`config.mk`:
```
export PLATFORM = ihp-sg13g2
export DESIGN_NAME = id_ex_pipe_reg
export DESIGN_NICKNAME = d
export VERILOG_FILES = /design/src/rtl/pipe_pkg.sv /design/src/rtl/sat_counter.sv /design/src/rtl/id_ex_pipe_reg.sv
export SDC_FILE = /design/constraint.sdc
export NUM_CORES = 1
export LEC_CHECK = 0
export BUFFER_PORTS_ARGS = -buffer_cell sg13g2_buf_2
export CAP_MARGIN = 30
export CORE_UTILIZATION = 25
export CTS_BUF_LIST = sg13g2_buf_8
export DETAILED_ROUTE_END_ITERATION = 7
export GPL_TIMING_DRIVEN = 0
export SLEW_MARGIN = 20
export SYNTH_ARGS = -nofsm -noshare
export SYNTH_HDL_FRONTEND = slang
export SYNTH_SLANG_ARGS = --single-unit
```
`constraint.sdc`:
```
create_clock -name clk -period 3.23 [get_ports clk]
set_clock_uncertainty 0.05 [all_clocks]
set_input_delay 0.969 -clock clk [delete_from_list [all_inputs] [get_ports clk]]
set_output_delay 0.969 -clock clk [all_outputs]
set_load 0.005 [all_outputs]
```
`src/rtl/pipe_pkg.sv`:
```
// Shared ID/EX pipeline definitions: control-bundle layout and datapath defaults.
package pipe_pkg;

  localparam int unsigned XLEN_DEF   = 64;
  localparam int unsigned REG_AW_DEF = 5;

  localparam int unsigned CTRL_W     = 8;
  localparam int unsigned BRANCH     = 0;
  localparam int unsigned MEM_READ   = 1;
  localparam int unsigned MEM_TO_REG = 2;
  localparam int unsigned ALU_OP_LO  = 3;
  localparam int unsigned ALU_OP_HI  = 4;
  localparam int unsigned MEM_WRITE  = 5;
  localparam int unsigned ALU_SRC    = 6;
  localparam int unsigned REG_WRITE  = 7;

  // Field order mirrors the stall-mux bit order, MSB first.
  typedef struct packed {
    logic       reg_write;
    logic       alu_src;
    logic       mem_write;
    logic [1:0] alu_op;
    logic       mem_to_reg;
    logic       mem_read;
    logic       branch;
  } id_ex_ctrl_t;

endpackage

```
`src/rtl/sat_counter.sv`:
```
// Saturating up-counter with hold; reusable for stall/flush statistics.
module sat_counter #(
  parameter int unsigned W = 16
) (
  input  logic         clk,
  input  logic         rst,
  input  logic         inc,
  input  logic         hold,
  output logic [W-1:0] count
);

  logic [W-1:0] r_count;

  always_ff @(posedge clk) begin
    if (rst) begin
      r_count <= '0;
    end else if (!hold && inc && (r_count != '1)) begin
      r_count <= r_count + W'(1);
    end
  end

  assign count = r_count;

endmodule

```
`src/rtl/id_ex_pipe_reg.sv`:
```
// ID/EX pipeline register with flush/hold and a saturating bubble counter.
module id_ex_pipe_reg
  import pipe_pkg::*;
#(
  parameter int unsigned XLEN   = XLEN_DEF,
  parameter int unsigned REG_AW = REG_AW_DEF,
  parameter int unsigned CNT_W  = 16
) (
  input  logic              clk,
  input  logic              rst,
  input  logic              hold,
  input  logic              flush,
  input  logic              bubble_in,
  input  logic              valid_in,
  input  logic              branch_in,
  input  logic              mem_read_in,
  input  logic              mem_to_reg_in,
  input  logic              mem_write_in,
  input  logic              alu_src_in,
  input  logic              reg_write_en_in,
  input  logic [1:0]        alu_op_in,
  input  logic [XLEN-1:0]   pc_in,
  input  logic [XLEN-1:0]   rs1_data_in,
  input  logic [XLEN-1:0]   rs2_data_in,
  input  logic [XLEN-1:0]   imm_in,
  input  logic [REG_AW-1:0] rs1_addr_in,
  input  logic [REG_AW-1:0] rs2_addr_in,
  input  logic [REG_AW-1:0] rd_addr_in,
  input  logic [3:0]        funct_in,
  output logic              branch_out,
  output logic              mem_read_out,
  output logic              mem_to_reg_out,
  output logic              mem_write_out,
  output logic              alu_src_out,
  output logic              reg_write_en_out,
  output logic [1:0]        alu_op_out,
  output logic [XLEN-1:0]   pc_out,
  output logic [XLEN-1:0]   rs1_data_out,
  output logic [XLEN-1:0]   rs2_data_out,
  output logic [XLEN-1:0]   imm_out,
  output logic [REG_AW-1:0] rs1_addr_out,
  output logic [REG_AW-1:0] rs2_addr_out,
  output logic [REG_AW-1:0] rd_addr_out,
  output logic [3:0]        funct_out,
  output logic              valid_out,
  output logic [CNT_W-1:0]  bubble_count
);

  logic [CTRL_W-1:0] w_ctrl_bits;
  logic              w_load;
  id_ex_ctrl_t       r_ctrl;
  logic              r_valid;
  logic [XLEN-1:0]   r_pc, r_rs1_data, r_rs2_data, r_imm;
  logic [REG_AW-1:0] r_rs1_addr, r_rs2_addr, r_rd_addr;
  logic [3:0]        r_funct;

  assign w_ctrl_bits[BRANCH]     = branch_in;
  assign w_ctrl_bits[MEM_READ]   = mem_read_in;
  assign w_ctrl_bits[MEM_TO_REG] = mem_to_reg_in;
  assign w_ctrl_bits[ALU_OP_LO]  = alu_op_in[0];
  assign w_ctrl_bits[ALU_OP_HI]  = alu_op_in[1];
  assign w_ctrl_bits[MEM_WRITE]  = mem_write_in;
  assign w_ctrl_bits[ALU_SRC]    = alu_src_in;
  assign w_ctrl_bits[REG_WRITE]  = reg_write_en_in;

  assign w_load = !flush && !hold;

  // Flush clears the whole entry; controls are taken verbatim since the stall mux already zeroed them.
  always_ff @(posedge clk) begin
    if (rst || flush) begin
      r_ctrl     <= '0;
      r_valid    <= 1'b0;
      r_pc       <= '0;
      r_rs1_data <= '0;
      r_rs2_data <= '0;
      r_imm      <= '0;
      r_rs1_addr <= '0;
      r_rs2_addr <= '0;
      r_rd_addr  <= '0;
      r_funct    <= '0;
    end else if (!hold) begin
      r_ctrl     <= id_ex_ctrl_t'(w_ctrl_bits);
      r_valid    <= valid_in && !bubble_in;
      r_pc       <= pc_in;
      r_rs1_data <= rs1_data_in;
      r_rs2_data <= rs2_data_in;
      r_imm      <= imm_in;
      r_rs1_addr <= rs1_addr_in;
      r_rs2_addr <= rs2_addr_in;
      r_rd_addr  <= rd_addr_in;
      r_funct    <= funct_in;
    end
  end

  sat_counter #(.W(CNT_W)) u_bubble_cnt (
    .clk   (clk),
    .rst   (rst),
    .inc   (w_load && bubble_in),
    .hold  (hold),
    .count (bubble_count)
  );

  assign branch_out       = r_ctrl.branch;
  assign mem_read_out     = r_ctrl.mem_read;
  assign mem_to_reg_out   = r_ctrl.mem_to_reg;
  assign mem_write_out    = r_ctrl.mem_write;
  assign alu_src_out      = r_ctrl.alu_src;
  assign reg_write_en_out = r_ctrl.reg_write;
  assign alu_op_out       = r_ctrl.alu_op;
  assign valid_out        = r_valid;
  assign pc_out           = r_pc;
  assign rs1_data_out     = r_rs1_data;
  assign rs2_data_out     = r_rs2_data;
  assign imm_out          = r_imm;
  assign rs1_addr_out     = r_rs1_addr;
  assign rs2_addr_out     = r_rs2_addr;
  assign rd_addr_out      = r_rd_addr;
  assign funct_out        = r_funct;

  // An invalid EX entry must never carry live control bits.
  a_ctrl_zero_when_invalid: assert property (
    @(posedge clk) disable iff (rst) !r_valid |-> (r_ctrl == '0)
  );

endmodule
```
# Yosys cells after proc, flatten, opt, wreduce, memory -nomap -nowiden
# Index checks and enable logic that the tools add are counted.
# word_totals
word_cells	28
regBits	300
inputBits	289
out_inout_bits	300
# op_classes
add_sub_neg	1
n_eq_ne	1
reduce_logical	9
# ops
op	count
adder 16 x 1 -> 16 bit, second input constant	1
inequality test 16 bit, second input constant	1
logical AND 1 bit	5
logical NOT 1 bit	3
logical OR 1 bit	1

# Logic depth before layout (Yosys ltp)
# Gate-level depths: netlist of run 1.
# depth
ltp_word	5
ltp_mapped	6
ltp_nobuf	4

# Modules after synthesis
# Synthesis of run 1 repeated with hierarchy kept, for this count alone.
# unflattened
cells_unflattened	1336
area_unflattened_um2	25524.9
# modules_own_cells
module	instances	seq_area_each_um2	area_per_inst_um2	cells_each
id_ex_pipe_reg	1	13912.8	23924.6	1236
sat_counter	1	783.8	1600.3	100

# Worst setup path before layout of run 1
# No wires, ideal clock.
# synth_timing
path_kind	input to register
start	input hold
end	register u_bubble_cnt.r_count[8], in the netlist u_bubble_cnt.count[8]
stages	5
setup_ps	122
required_time_ps	3058
n_path_buf	1
slack_ps	1317
arrival_ps	1741
cell_sequence	nand2b_1 -> or4_2 -> buf_4 -> nor4_1 -> mux2_1
# synth_via
elab_chain_len	5
# synth_lines
item	line	source
from (decl)	id_ex_pipe_reg.sv:11	input logic hold,
logical NOT 1 bit (*)	sat_counter.sv:17, id_ex_pipe_reg.sv:66	
logical AND 1 bit	id_ex_pipe_reg.sv:66	assign w_load = !flush && !hold;
logical AND 1 bit	id_ex_pipe_reg.sv:98	.inc (w_load && bubble_in),
logical AND 1 bit (*) (2 in series)	sat_counter.sv:17	end else if (!hold && inc && (r_count != '1)) begin
to (signal assigned)	sat_counter.sv:18	r_count <= r_count + W'(1);
to (decl)	sat_counter.sv:12	logic [W-1:0] r_count;
# Every way passes the cells marked *; elsewhere a longest branch is shown, timed or not.
# A chain may end at the register's enable or synchronous reset.

==> results.sh, run 1 <==
export IMPL_drv_fanout=0
export IMPL_crit_required_ps=3360
export IMPL_critPathMaxFanout=8
export IMPL_fmax_mhz=428
export IMPL_grt_max_degree=9
export IMPL_worstSetupEndpointType="register"
export IMPL_gp_congestion=0.617
export IMPL_fin_util=0.355
export IMPL_core_area_sq_mm=0.0926
export IMPL_cts_max_path_buffers=3
export IMPL_syn_area_sq_mm=0.0235
export IMPL_grt_pass1_vias=13000
export IMPL_synthesis_instances=1344
export IMPL_arrival_ps=2470
export IMPL_irDropWorstVdd_uv=3830
export IMPL_fin_crit_sh=0.723
export IMPL_min_path_type="register to register"
export IMPL_drt_iter0_markers=575
export IMPL_rows=80
export IMPL_setup_viol=0
export IMPL_ios=589
export IMPL_diodes=0
export IMPL_numPortBuffers=586
export IMPL_fin_setup_tns_ps=0
export IMPL_p_per_area_mw_per_mm2=239
export IMPL_ctsHoldBuffers=0
export IMPL_cap_violations=0
export IMPL_crit_chain="buf_2 -> buf_1 -> buf_1 -> buf_1 -> buf_1 -> buf_1 -> buf_1 -> nand2_1 -> a21oi_1"
export IMPL_drv_slew=0
export IMPL_max_slew_worst_pin_slew_ps=339
export IMPL_yosys_register_bits=300
export IMPL_vias_per_cell=5.16
export IMPL_grtUsageTotal=0.0831
export IMPL_cp_common_cell="buf_1"
export IMPL_yosysWarnings=1
export IMPL_num_vias=12300
export IMPL_rsz0062_at_grt="no"
export IMPL_synthTopCellsByArea="dfrbpq_1 62%, a21oi_1 11%, nand2b_1 11%"
export IMPL_min_period_ps=2340
export IMPL_status="finished clean"
export IMPL_synth_top_cell_area_share=0.625
export IMPL_area_delta_synth_final_pct=39.7
export IMPL_drive_gt1_frac=0.271
export IMPL_clock_sinks=300
export IMPL_n_tap_cell=0
export IMPL_globalRoute_totalOverflow=0
export IMPL_synth_simple_area_share=0.221
export IMPL_nets=2663
export IMPL_start_util=0.254
export IMPL_cts_buffers=47
export IMPL_fin_total_pwr_w=0.00787
export IMPL_cts_resized=0
export IMPL_wl_per_cell_um=32.3
export IMPL_postCtsSetupBuffers=0
export IMPL_max_stage_delay_ps=260
export IMPL_clk_latency_ps=310
export IMPL_synth_seq_area_share=0.625
export IMPL_synth_top_cell_by_area="dfrbpq_1"
export IMPL_tritoncts="done"
export IMPL_synth_avg_cell_area_sq_um=17.5
export IMPL_synth_xor_area_frac=0
export IMPL_antenna_found_initial=0
export IMPL_dp_hpwl_um=65000
export IMPL_p_leak_nw=3880
export IMPL_synth_comb_area_leader="simple AND/OR/NAND/NOR gates"
export IMPL_slew_headroom=0.865
export IMPL_finalWirelength_um=76800
export IMPL_htreeDepth=3
export IMPL_first_pass_iters=4
export IMPL_die_h_um=342
export IMPL_cts_root_buf="buf_8"
export IMPL_muxShareOfSynthArea=0.00540
export IMPL_ant_nets=0
export IMPL_critPathSlowestCell="buf_1"
export IMPL_worstSetupStartpointType="primary input"
export IMPL_cts_reportedPaths_clkPinSlew_ps=30
export IMPL_finalHoldViolCount=0
export IMPL_ys_types=24
export IMPL_fp_dieW_um=342
export IMPL_grt_pass1_wl_um=107000
export IMPL_critical_path_class="primary input to register"
export IMPL_synth_compound_area_share=0.114
export IMPL_die_area_sq_mm=0.117
export IMPL_drc=0
export IMPL_fillers=6044
[synthesized netlist by cell type, drive strengths merged]
master / instances
or4: 1
a221oi: 1
dfrbpq: 300
nor2: 14
a21oi: 291
nor2b: 9
nand4: 4
a22oi: 1
tiehi: 1
nand2b: 284
nor3: 9
mux2: 7
or2: 2
nand2: 290
nand3: 4
and4: 2
and2: 1
o21ai: 3
inv: 11
buf: 102
nor4: 7
[report_power, final]
part	internal (W)	total [W]	switching, W
combinational	0.000264	0.000577	0.000313
clock	0.00112	0.00211	0.000983
sequential	0.00515	0.00519	0.0000357
[layout make-up]
class	count	area (sq um)	share of cell area
buffer	102	751	0.0228
multi-input combinational	930	8020	0.244
clock inverter	2	14.5	0.000441
clock buffer	49	1160	0.0351
timing repair buffer	682	6010	0.183
tie	300	2180	0.0662
inverter	11	59.9	0.00182
sequential	300	14700	0.447
[metrics by stage]
| step | hold WS [ps] | instances | cell area, sq um | setup WS (ps) |
|---|---|---|---|---|
| after floorplan | 228 | 1643 | 25700 | 1320 |
| after global placement | 237 | 2229 | 31000 | 707 |
| after detailed placement | 239 | 2325 | 31700 | 326 |
| after CTS | 248 | 2376 | 32900 | 684 |
| after global routing | 262 | 2376 | 32900 | 548 |
| final | 248 | 2376 | 32900 | 894 |
[placed cells by master, fill, tap and decap left out, drive strengths merged, types with 4 or more instances in the layout]
cell type    n
a21oi      291
buf        833
dfrbpq     300
inv         13
mux2         7
nand2      290
nand2b     284
nand3        4
nand4        4
nor2        14
nor2b        9
nor3         9
nor4         7
tiehi      300
[worst max-delay path, delay by kind of cell]
| kind | cells | cell delay [ps] |
|---|---|---|
| compound gates | 1 | 70 |
| buf+inv | 7 | 1320 |
| simple gates | 1 | 100 |
[logic make-up after synthesis]
group / Yosys count
simple gates: 627
compound gates: 296
buf+inv: 113
mux: 7
other cells: 1
flops: 300
[per-layer routing]
layer | share of wire | global-route usage | up-vias | routed length (um)
Metal1 | - | - | 6386 | -
Metal2 | 0.52 | 0.200 | 5674 | 39900
Metal3 | 0.46 | 0.137 | 196 | 35400
Metal4 | 0.020 | 0.00130 | 2 | 1530
Metal5 | 0 | 0 | - | 0
[flip-flops by register name, summed over array words and instances, names as in the netlist, 2 cells and up]
register            flops
imm_out                64
pc_out                 64
rs1_data_out           64
rs2_data_out           64
u_bubble_cnt.count     16
rd_addr_out             5
rs1_addr_out            5
rs2_addr_out            5
funct_out               4
alu_op_out              2
[worst paths after layout]
check	end	from	slack, ps	cells past startpoint
max	reg_write_en_out$_SDFFE_PP0N_	hold	890	9
min reg2reg	pc_out[29]$_SDFFE_PP0N_	pc_out[29]$_SDFFE_PP0N_	250	2
min	pc_out[29]$_SDFFE_PP0N_	pc_out[29]$_SDFFE_PP0N_	250	2
max reg2reg	u_bubble_cnt.count[8]$_SDFFE_PP0P_	u_bubble_cnt.count[3]$_SDFFE_PP0P_	1850	5
No activity file was read; power rests on OpenSTA's default activity.
==> inputs of run 2 (changes only) <==
- ABC_AREA: not set -> 1
- clock period: 3.23 -> 2.4 ns (I/O delays scaled with it)
==> results.sh, run 2 <==
export IMPL_synth_top_cell_by_area="dfrbpq_1"
export IMPL_cts_root_buf="buf_8"
export IMPL_ctsHoldBuffers=0
export IMPL_setup_viol=0
export IMPL_startpoint="u_bubble_cnt.count[0]$_SDFFE_PP0P_"
export IMPL_worstSetupStartpointType="register"
export IMPL_rows=80
export IMPL_crit_required_ps=2530
export IMPL_tritoncts="done"
export IMPL_clk_latency_ps=310
export IMPL_grt_pass1_vias=12800
export IMPL_p_clk_frac=0.264
export IMPL_n_tap_cell=0
export IMPL_cap_violations=0
export IMPL_vias_per_cell=5.03
export IMPL_finalHoldViolCount=0
export IMPL_status="finished clean"
export IMPL_synthesis_instances=1356
export IMPL_grtUsageTotal=0.0818
export IMPL_slew_headroom=0.871
export IMPL_finalNonFillerCells=2396
export IMPL_reg2reg_from="u_bubble_cnt.count[0]$_SDFFE_PP0P_"
export IMPL_syn_area_sq_mm=0.0231
export IMPL_drive_gt1_frac=0.280
export IMPL_yosysMostFrequentCell="inv_1"
export IMPL_drt_iter0_markers=547
export IMPL_cts_max_path_buffers=3
export IMPL_critPathMaxFanout=8
export IMPL_fp_dieW_um=339
export IMPL_drv_slew=0
export IMPL_grt_max_degree=9
export IMPL_globalRoute_totalOverflow=0
export IMPL_fin_crit_sh=0.912
export IMPL_synthTopCellsByCount="302 x inv_1, 300 x dfrbpq_1, 291 x a21oi_1"
export IMPL_final_common_cell="buf_2"
export IMPL_seqPwrFrac=0.660
export IMPL_final_cell_mix="593 x buf_2, 302 x inv_1, 300 x dfrbpq_1, 300 x tiehi, 291 x a21oi_1"
export IMPL_p_leak_nw=3850
export IMPL_die_area_sq_mm=0.115
export IMPL_power_share_switching=0.174
export IMPL_fmax_mhz=457
export IMPL_min_from="rs1_data_out[62]$_SDFFE_PP0N_"
export IMPL_worstSetupEndpointType="register"
export IMPL_arrival_ps=2320
export IMPL_drc=0
export IMPL_cts_reportedPaths_clkPinSlew_ps=30
export IMPL_fillers=6031
export IMPL_die_h_um=339
export IMPL_antenna_found_initial=0
export IMPL_numPortBuffers=588
export IMPL_synthTopCellsByArea="dfrbpq_1 64%, a21oi_1 11%, o21ai_1 11%"
export IMPL_power_frac_comb=0.076
export IMPL_multiInputGateArea_sq_mm=0.00599
export IMPL_hold_slack_ps=275
export IMPL_yosys_register_bits=300
export IMPL_p_switching_w=0.00186
export IMPL_clock_sinks=300
export IMPL_first_pass_iters=4
export IMPL_yosysWarnings=1
export IMPL_ys_types=22
export IMPL_critical_path_class="register to register"
export IMPL_cts_buffers=47
export IMPL_area_delta_synth_final_pct=40.8
export IMPL_min_path_type="register to register"
export IMPL_dp_cells=2341
export IMPL_htreeDepth=3
export IMPL_synth_seq_area_share=0.636
export IMPL_core_area_sq_mm=0.0919
export IMPL_p_int_w=0.00884
export IMPL_finalWirelength_um=74200
export IMPL_num_vias=12100
export IMPL_irDropWorstVdd_uv=4090
export IMPL_diodes=0
export IMPL_seqCellArea_sq_mm=0.0147
export IMPL_grt_pass1_wl_um=104000
export IMPL_wl_per_cell_um=31.0
export IMPL_gp_congestion=0.603
export IMPL_rsz0062_at_grt="yes"
export IMPL_nets=2683
export IMPL_p_per_area_mw_per_mm2=329
export IMPL_dp_hpwl_um=62300
export IMPL_ios=589
export IMPL_synthFlopType="dfrbpq_1"
export IMPL_ant_nets=0
export IMPL_start_util=0.252
export IMPL_min_period_ps=2190
export IMPL_dpl_instance_area_sq_mm=0.0313
export IMPL_synth_top_cell_area_share=0.636
export IMPL_synth_avg_cell_area_sq_um=17.1
export IMPL_fin_area_sq_mm=0.0325
export IMPL_fin_total_pwr_w=0.0107
export IMPL_drv_fanout=0
export IMPL_max_slew_worst_pin_slew_ps=323
run 2: final timing paths:
kind              slack [ps]                                  end  depth (start not counted)
hold reg to reg          280        rs1_data_out[62]$_SDFFE_PP0N_                          2
setup / recovery         210  u_bubble_cnt.count[11]$_SDFFE_PP0P_                         16
setup reg to reg         210  u_bubble_cnt.count[11]$_SDFFE_PP0P_                         16
hold / removal           280        rs1_data_out[62]$_SDFFE_PP0N_                          2
run 2: critical path, stage by stage, from the launching register on:
cell and delay (ps):
dfrbpq_1 210, nand2_2 90, nor3_2 160, nand4_1 150, buf_2 110, nor3_2 110
nand3_1 180, nor3_2 130, nand3_1 100, buf_4 110, nand2_2 40, buf_8 70
buf_2 140, buf_16 110, buf_2 150, nand2_2 80, a21oi_2 70
run 2: logic make-up after synthesis:
kind of cell / Yosys count / synth area share
AOI/OAI and AO/OA: 585 / 0.232
xor gates and xnor gates: 5 / 0.00314
buffers and inverters: 402 / 0.105
DFF: 300 / 0.636
other: 1 / 0.000314
and+or+nand+nor: 63 / 0.0242
run 2: per-layer routing:
metal   vias up  track usage  wire, um
Metal2     5482        0.189     37900
Metal3      160        0.141     35000
Metal1     6406            -         -
Metal5        -            0        35
Metal4        2      0.00110      1200
run 2: metrics by stage:
stage,utilization,worst slack [ps],setup TNS [ps]
2_1_floorplan,-,714,0
3_3_place_gp,0.333,19.7,0
3_5_place_dp,0.341,-447,-52950
4_1_cts,0.354,62.6,0
5_1_grt,0.354,-17.8,-17.8
6_report,0.354,212,0
run 2: final cells by class:
| cell class | count | share of cell area |
|---|---|---|
| plain buffers | 100 | 0.0242 |
| clock buffers | 49 | 0.0355 |
| clock inverters | 2 | 0.000446 |
| inverters | 302 | 0.0505 |
| multi-input cells | 653 | 0.184 |
| flip-flops and latches | 300 | 0.452 |
| tie cells | 300 | 0.0669 |
| repair buffers | 690 | 0.187 |
run 2: what timing repair did:
item / CTS / global route
setup endpoints to repair: 16 / 12
pin swaps: 1 / 1
setup buffers: 2 / 2
gates resized for setup: 2 / 2
run 2: power by group through the flow:
stage | sequential (W) | combinational (W) | clock [W]
2_1_floorplan | 0.00712 | 0.000303 | 0
3_3_place_gp | 0.00712 | 0.000759 | 0
3_5_place_dp | 0.00713 | 0.000812 | 0
4_1_cts | 0.00706 | 0.000816 | 0.00288
5_1_grt | 0.00707 | 0.000912 | 0.00307
6_report | 0.00706 | 0.000813 | 0.00283
==> inputs of run 3 (changes only) <==
==> constraint.sdc (replaced) <==
create_clock -name clk -period 2.7 [get_ports clk]
set_clock_uncertainty 0.05 [all_clocks]
set_input_delay 0.135 -clock clk [delete_from_list [all_inputs] [get_ports clk]]
set_output_delay 0.135 -clock clk [all_outputs]
set_load 0.005 [all_outputs]
==> results.sh, run 3 (synthesized netlist as in run 2, its figures left out) <==
export IMPL_status="finished clean"
export IMPL_core_area_sq_mm=0.0919
export IMPL_n_tap_cell=0
export IMPL_die_area_sq_mm=0.115
export IMPL_max_stage_delay_ps=220
export IMPL_p_leak_nw=3690
export IMPL_drive_gt1_frac=0.249
export IMPL_hold_slack_ps=134
export IMPL_drv_fanout=0
export IMPL_finalNonFillerCells=2680
export IMPL_cap_violations=0
export IMPL_diodes=0
export IMPL_wl_metal3_um=36500
export IMPL_grt_pass1_wl_um=117000
export IMPL_critPathSlowestCell="buf_1"
export IMPL_slew_headroom=0.871
export IMPL_ant_nets=0
export IMPL_rsz0062_at_grt="no"
export IMPL_clock_sinks=300
export IMPL_final_common_cell="buf_2"
export IMPL_cts_resized=0
export IMPL_drt_iter0_markers=863
export IMPL_vias_per_cell=5.15
export IMPL_crit_required_ps=2830
export IMPL_rows=80
export IMPL_cts_root_buf="buf_8"
export IMPL_min_period_ps=2390
export IMPL_grt_max_degree=9
export IMPL_grtUsageTotal=0.0903
export IMPL_finalHoldViolCount=0
export IMPL_wl_metal4_um=3390
export IMPL_drc=0
export IMPL_tritoncts="done"
export IMPL_fp_dieW_um=339
export IMPL_htreeDepth=3
export IMPL_worstSetupEndpointType="register"
export IMPL_drv_slew=0
export IMPL_nets=2967
export IMPL_grt_busiest_layer="Metal2"
export IMPL_num_vias=13800
export IMPL_dp_cells=2341
export IMPL_irDropWorstVdd_uv=3590
export IMPL_fmax_mhz=419
export IMPL_cts_max_path_buffers=3
export IMPL_cts_reportedPaths_clkPinSlew_ps=30
export IMPL_antenna_found_initial=0
export IMPL_critPathMaxFanout=8
export IMPL_start_util=0.252
export IMPL_worstSetupStartpointType="register"
export IMPL_fin_crit_sh=0.885
export IMPL_numPortBuffers=588
export IMPL_cts_buffers=47
export IMPL_grt_util_metal4=0.00318
export IMPL_die_h_um=339
export IMPL_area_delta_synth_final_pct=60.9
export IMPL_final_cell_mix="589 x buf_2, 302 x inv_1, 300 x dfrbpq_1, 300 x tiehi, 291 x a21oi_1"
export IMPL_arrival_ps=2520
export IMPL_fin_total_pwr_w=0.00982
export IMPL_max_slew_worst_pin_slew_ps=323
export IMPL_gp_congestion=0.603
export IMPL_grtUsagemetal2=0.219
export IMPL_dp_hpwl_um=62300
export IMPL_critical_path_class="register to register"
export IMPL_wl_per_cell_um=30.6
export IMPL_r2r_setup_slack_ps=310
export IMPL_wl_metal2_um=42100
export IMPL_fin_setup_tns_ps=0
export IMPL_crit_chain="nand2_2 -> nor3_2 -> nand4_1 -> buf_2 -> nor3_2 -> nand3_1 -> nor3_2 -> nand3_1 -> buf_4 -> nand2_2 -> buf_8 -> buf_1 -> buf_16 -> buf_1 -> nand2_2 -> a21oi_2"
export IMPL_p_per_area_mw_per_mm2=264
export IMPL_fin_util=0.405
export IMPL_clk_latency_ps=310
export IMPL_setup_viol=0
export IMPL_ios=589
export IMPL_min_path_type="primary input to register"
export IMPL_globalRoute_totalOverflow=0
export IMPL_gr_usage_metal3=0.146
export IMPL_grt_pass1_vias=14200
export IMPL_finalWirelength_um=81900
export IMPL_first_pass_iters=5
-- run 3: cell types whose count changed in the layout (fill, tap and decap cells not counted), sizes merged --
cell         delta
buf             -2
dlygate4sd3   +286
-- run 3: report_power, final --
part / switching, W / internal (W)
clock: 0.00119 / 0.00134
sequential: 0.0000645 / 0.00622
combinational: 0.000494 / 0.000516
total: 0.00174 / 0.00808
-- run 3: path summary, 6_finish.rpt --
check / start / end / cells past startpoint
max reg2reg: u_bubble_cnt.count[0]$_SDFFE_PP0P_ / u_bubble_cnt.count[11]$_SDFFE_PP0P_ / 16
min reg2reg: rs1_data_out[62]$_SDFFE_PP0N_ / rs1_data_out[62]$_SDFFE_PP0N_ / 2
max: u_bubble_cnt.count[0]$_SDFFE_PP0P_ / u_bubble_cnt.count[11]$_SDFFE_PP0P_ / 16
min: flush / u_bubble_cnt.count[3]$_SDFFE_PP0P_ / 5
-- run 3: what timing repair did --
item / 4_1_cts / 5_1_grt
hold buffers: 286 / 0
setup buffers: 0 / 2
endpoints found under the hold margin: 286 / 0
setup endpoints to repair: 0 / 8
-- run 3: area by class of cell --
| type | count | area, sq um |
|---|---|---|
| Buffer | 100 | 787 |
| Clock buffer | 49 | 1160 |
| Clock inverter | 2 | 14.5 |
| Fill cell | 5560 | 54700 |
| Inverter | 302 | 1640 |
| Multi-Input combinational cell | 653 | 5990 |
| Sequential cell | 300 | 14700 |
| Tie cell | 300 | 2180 |
| Timing Repair Buffer | 974 | 10700 |
-- run 3: layer usage --
layer	part of all wire	vias up
Metal3	0.45	438
Metal2	0.51	6384
Metal4	0.041	0
Metal1	-	6983
Metal5	0	-
-- run 3: stage by stage --
stage | cell area, sq um | worst slack, ps
CTS | 37200 | 144
global placement | 30600 | 737
detailed placement | 31300 | 174
global route | 37200 | 72.7
finish | 37200 | 312
floorplan | 25300 | 1010
-- run 3: worst max-delay path: cells and delay by family (launching register included) --
family	cells	cell delay, ps
and+or+nand+nor	9	1060
buffers and inverters	6	840
DFF	1	210
AOI/OAI and AO/OA	1	80
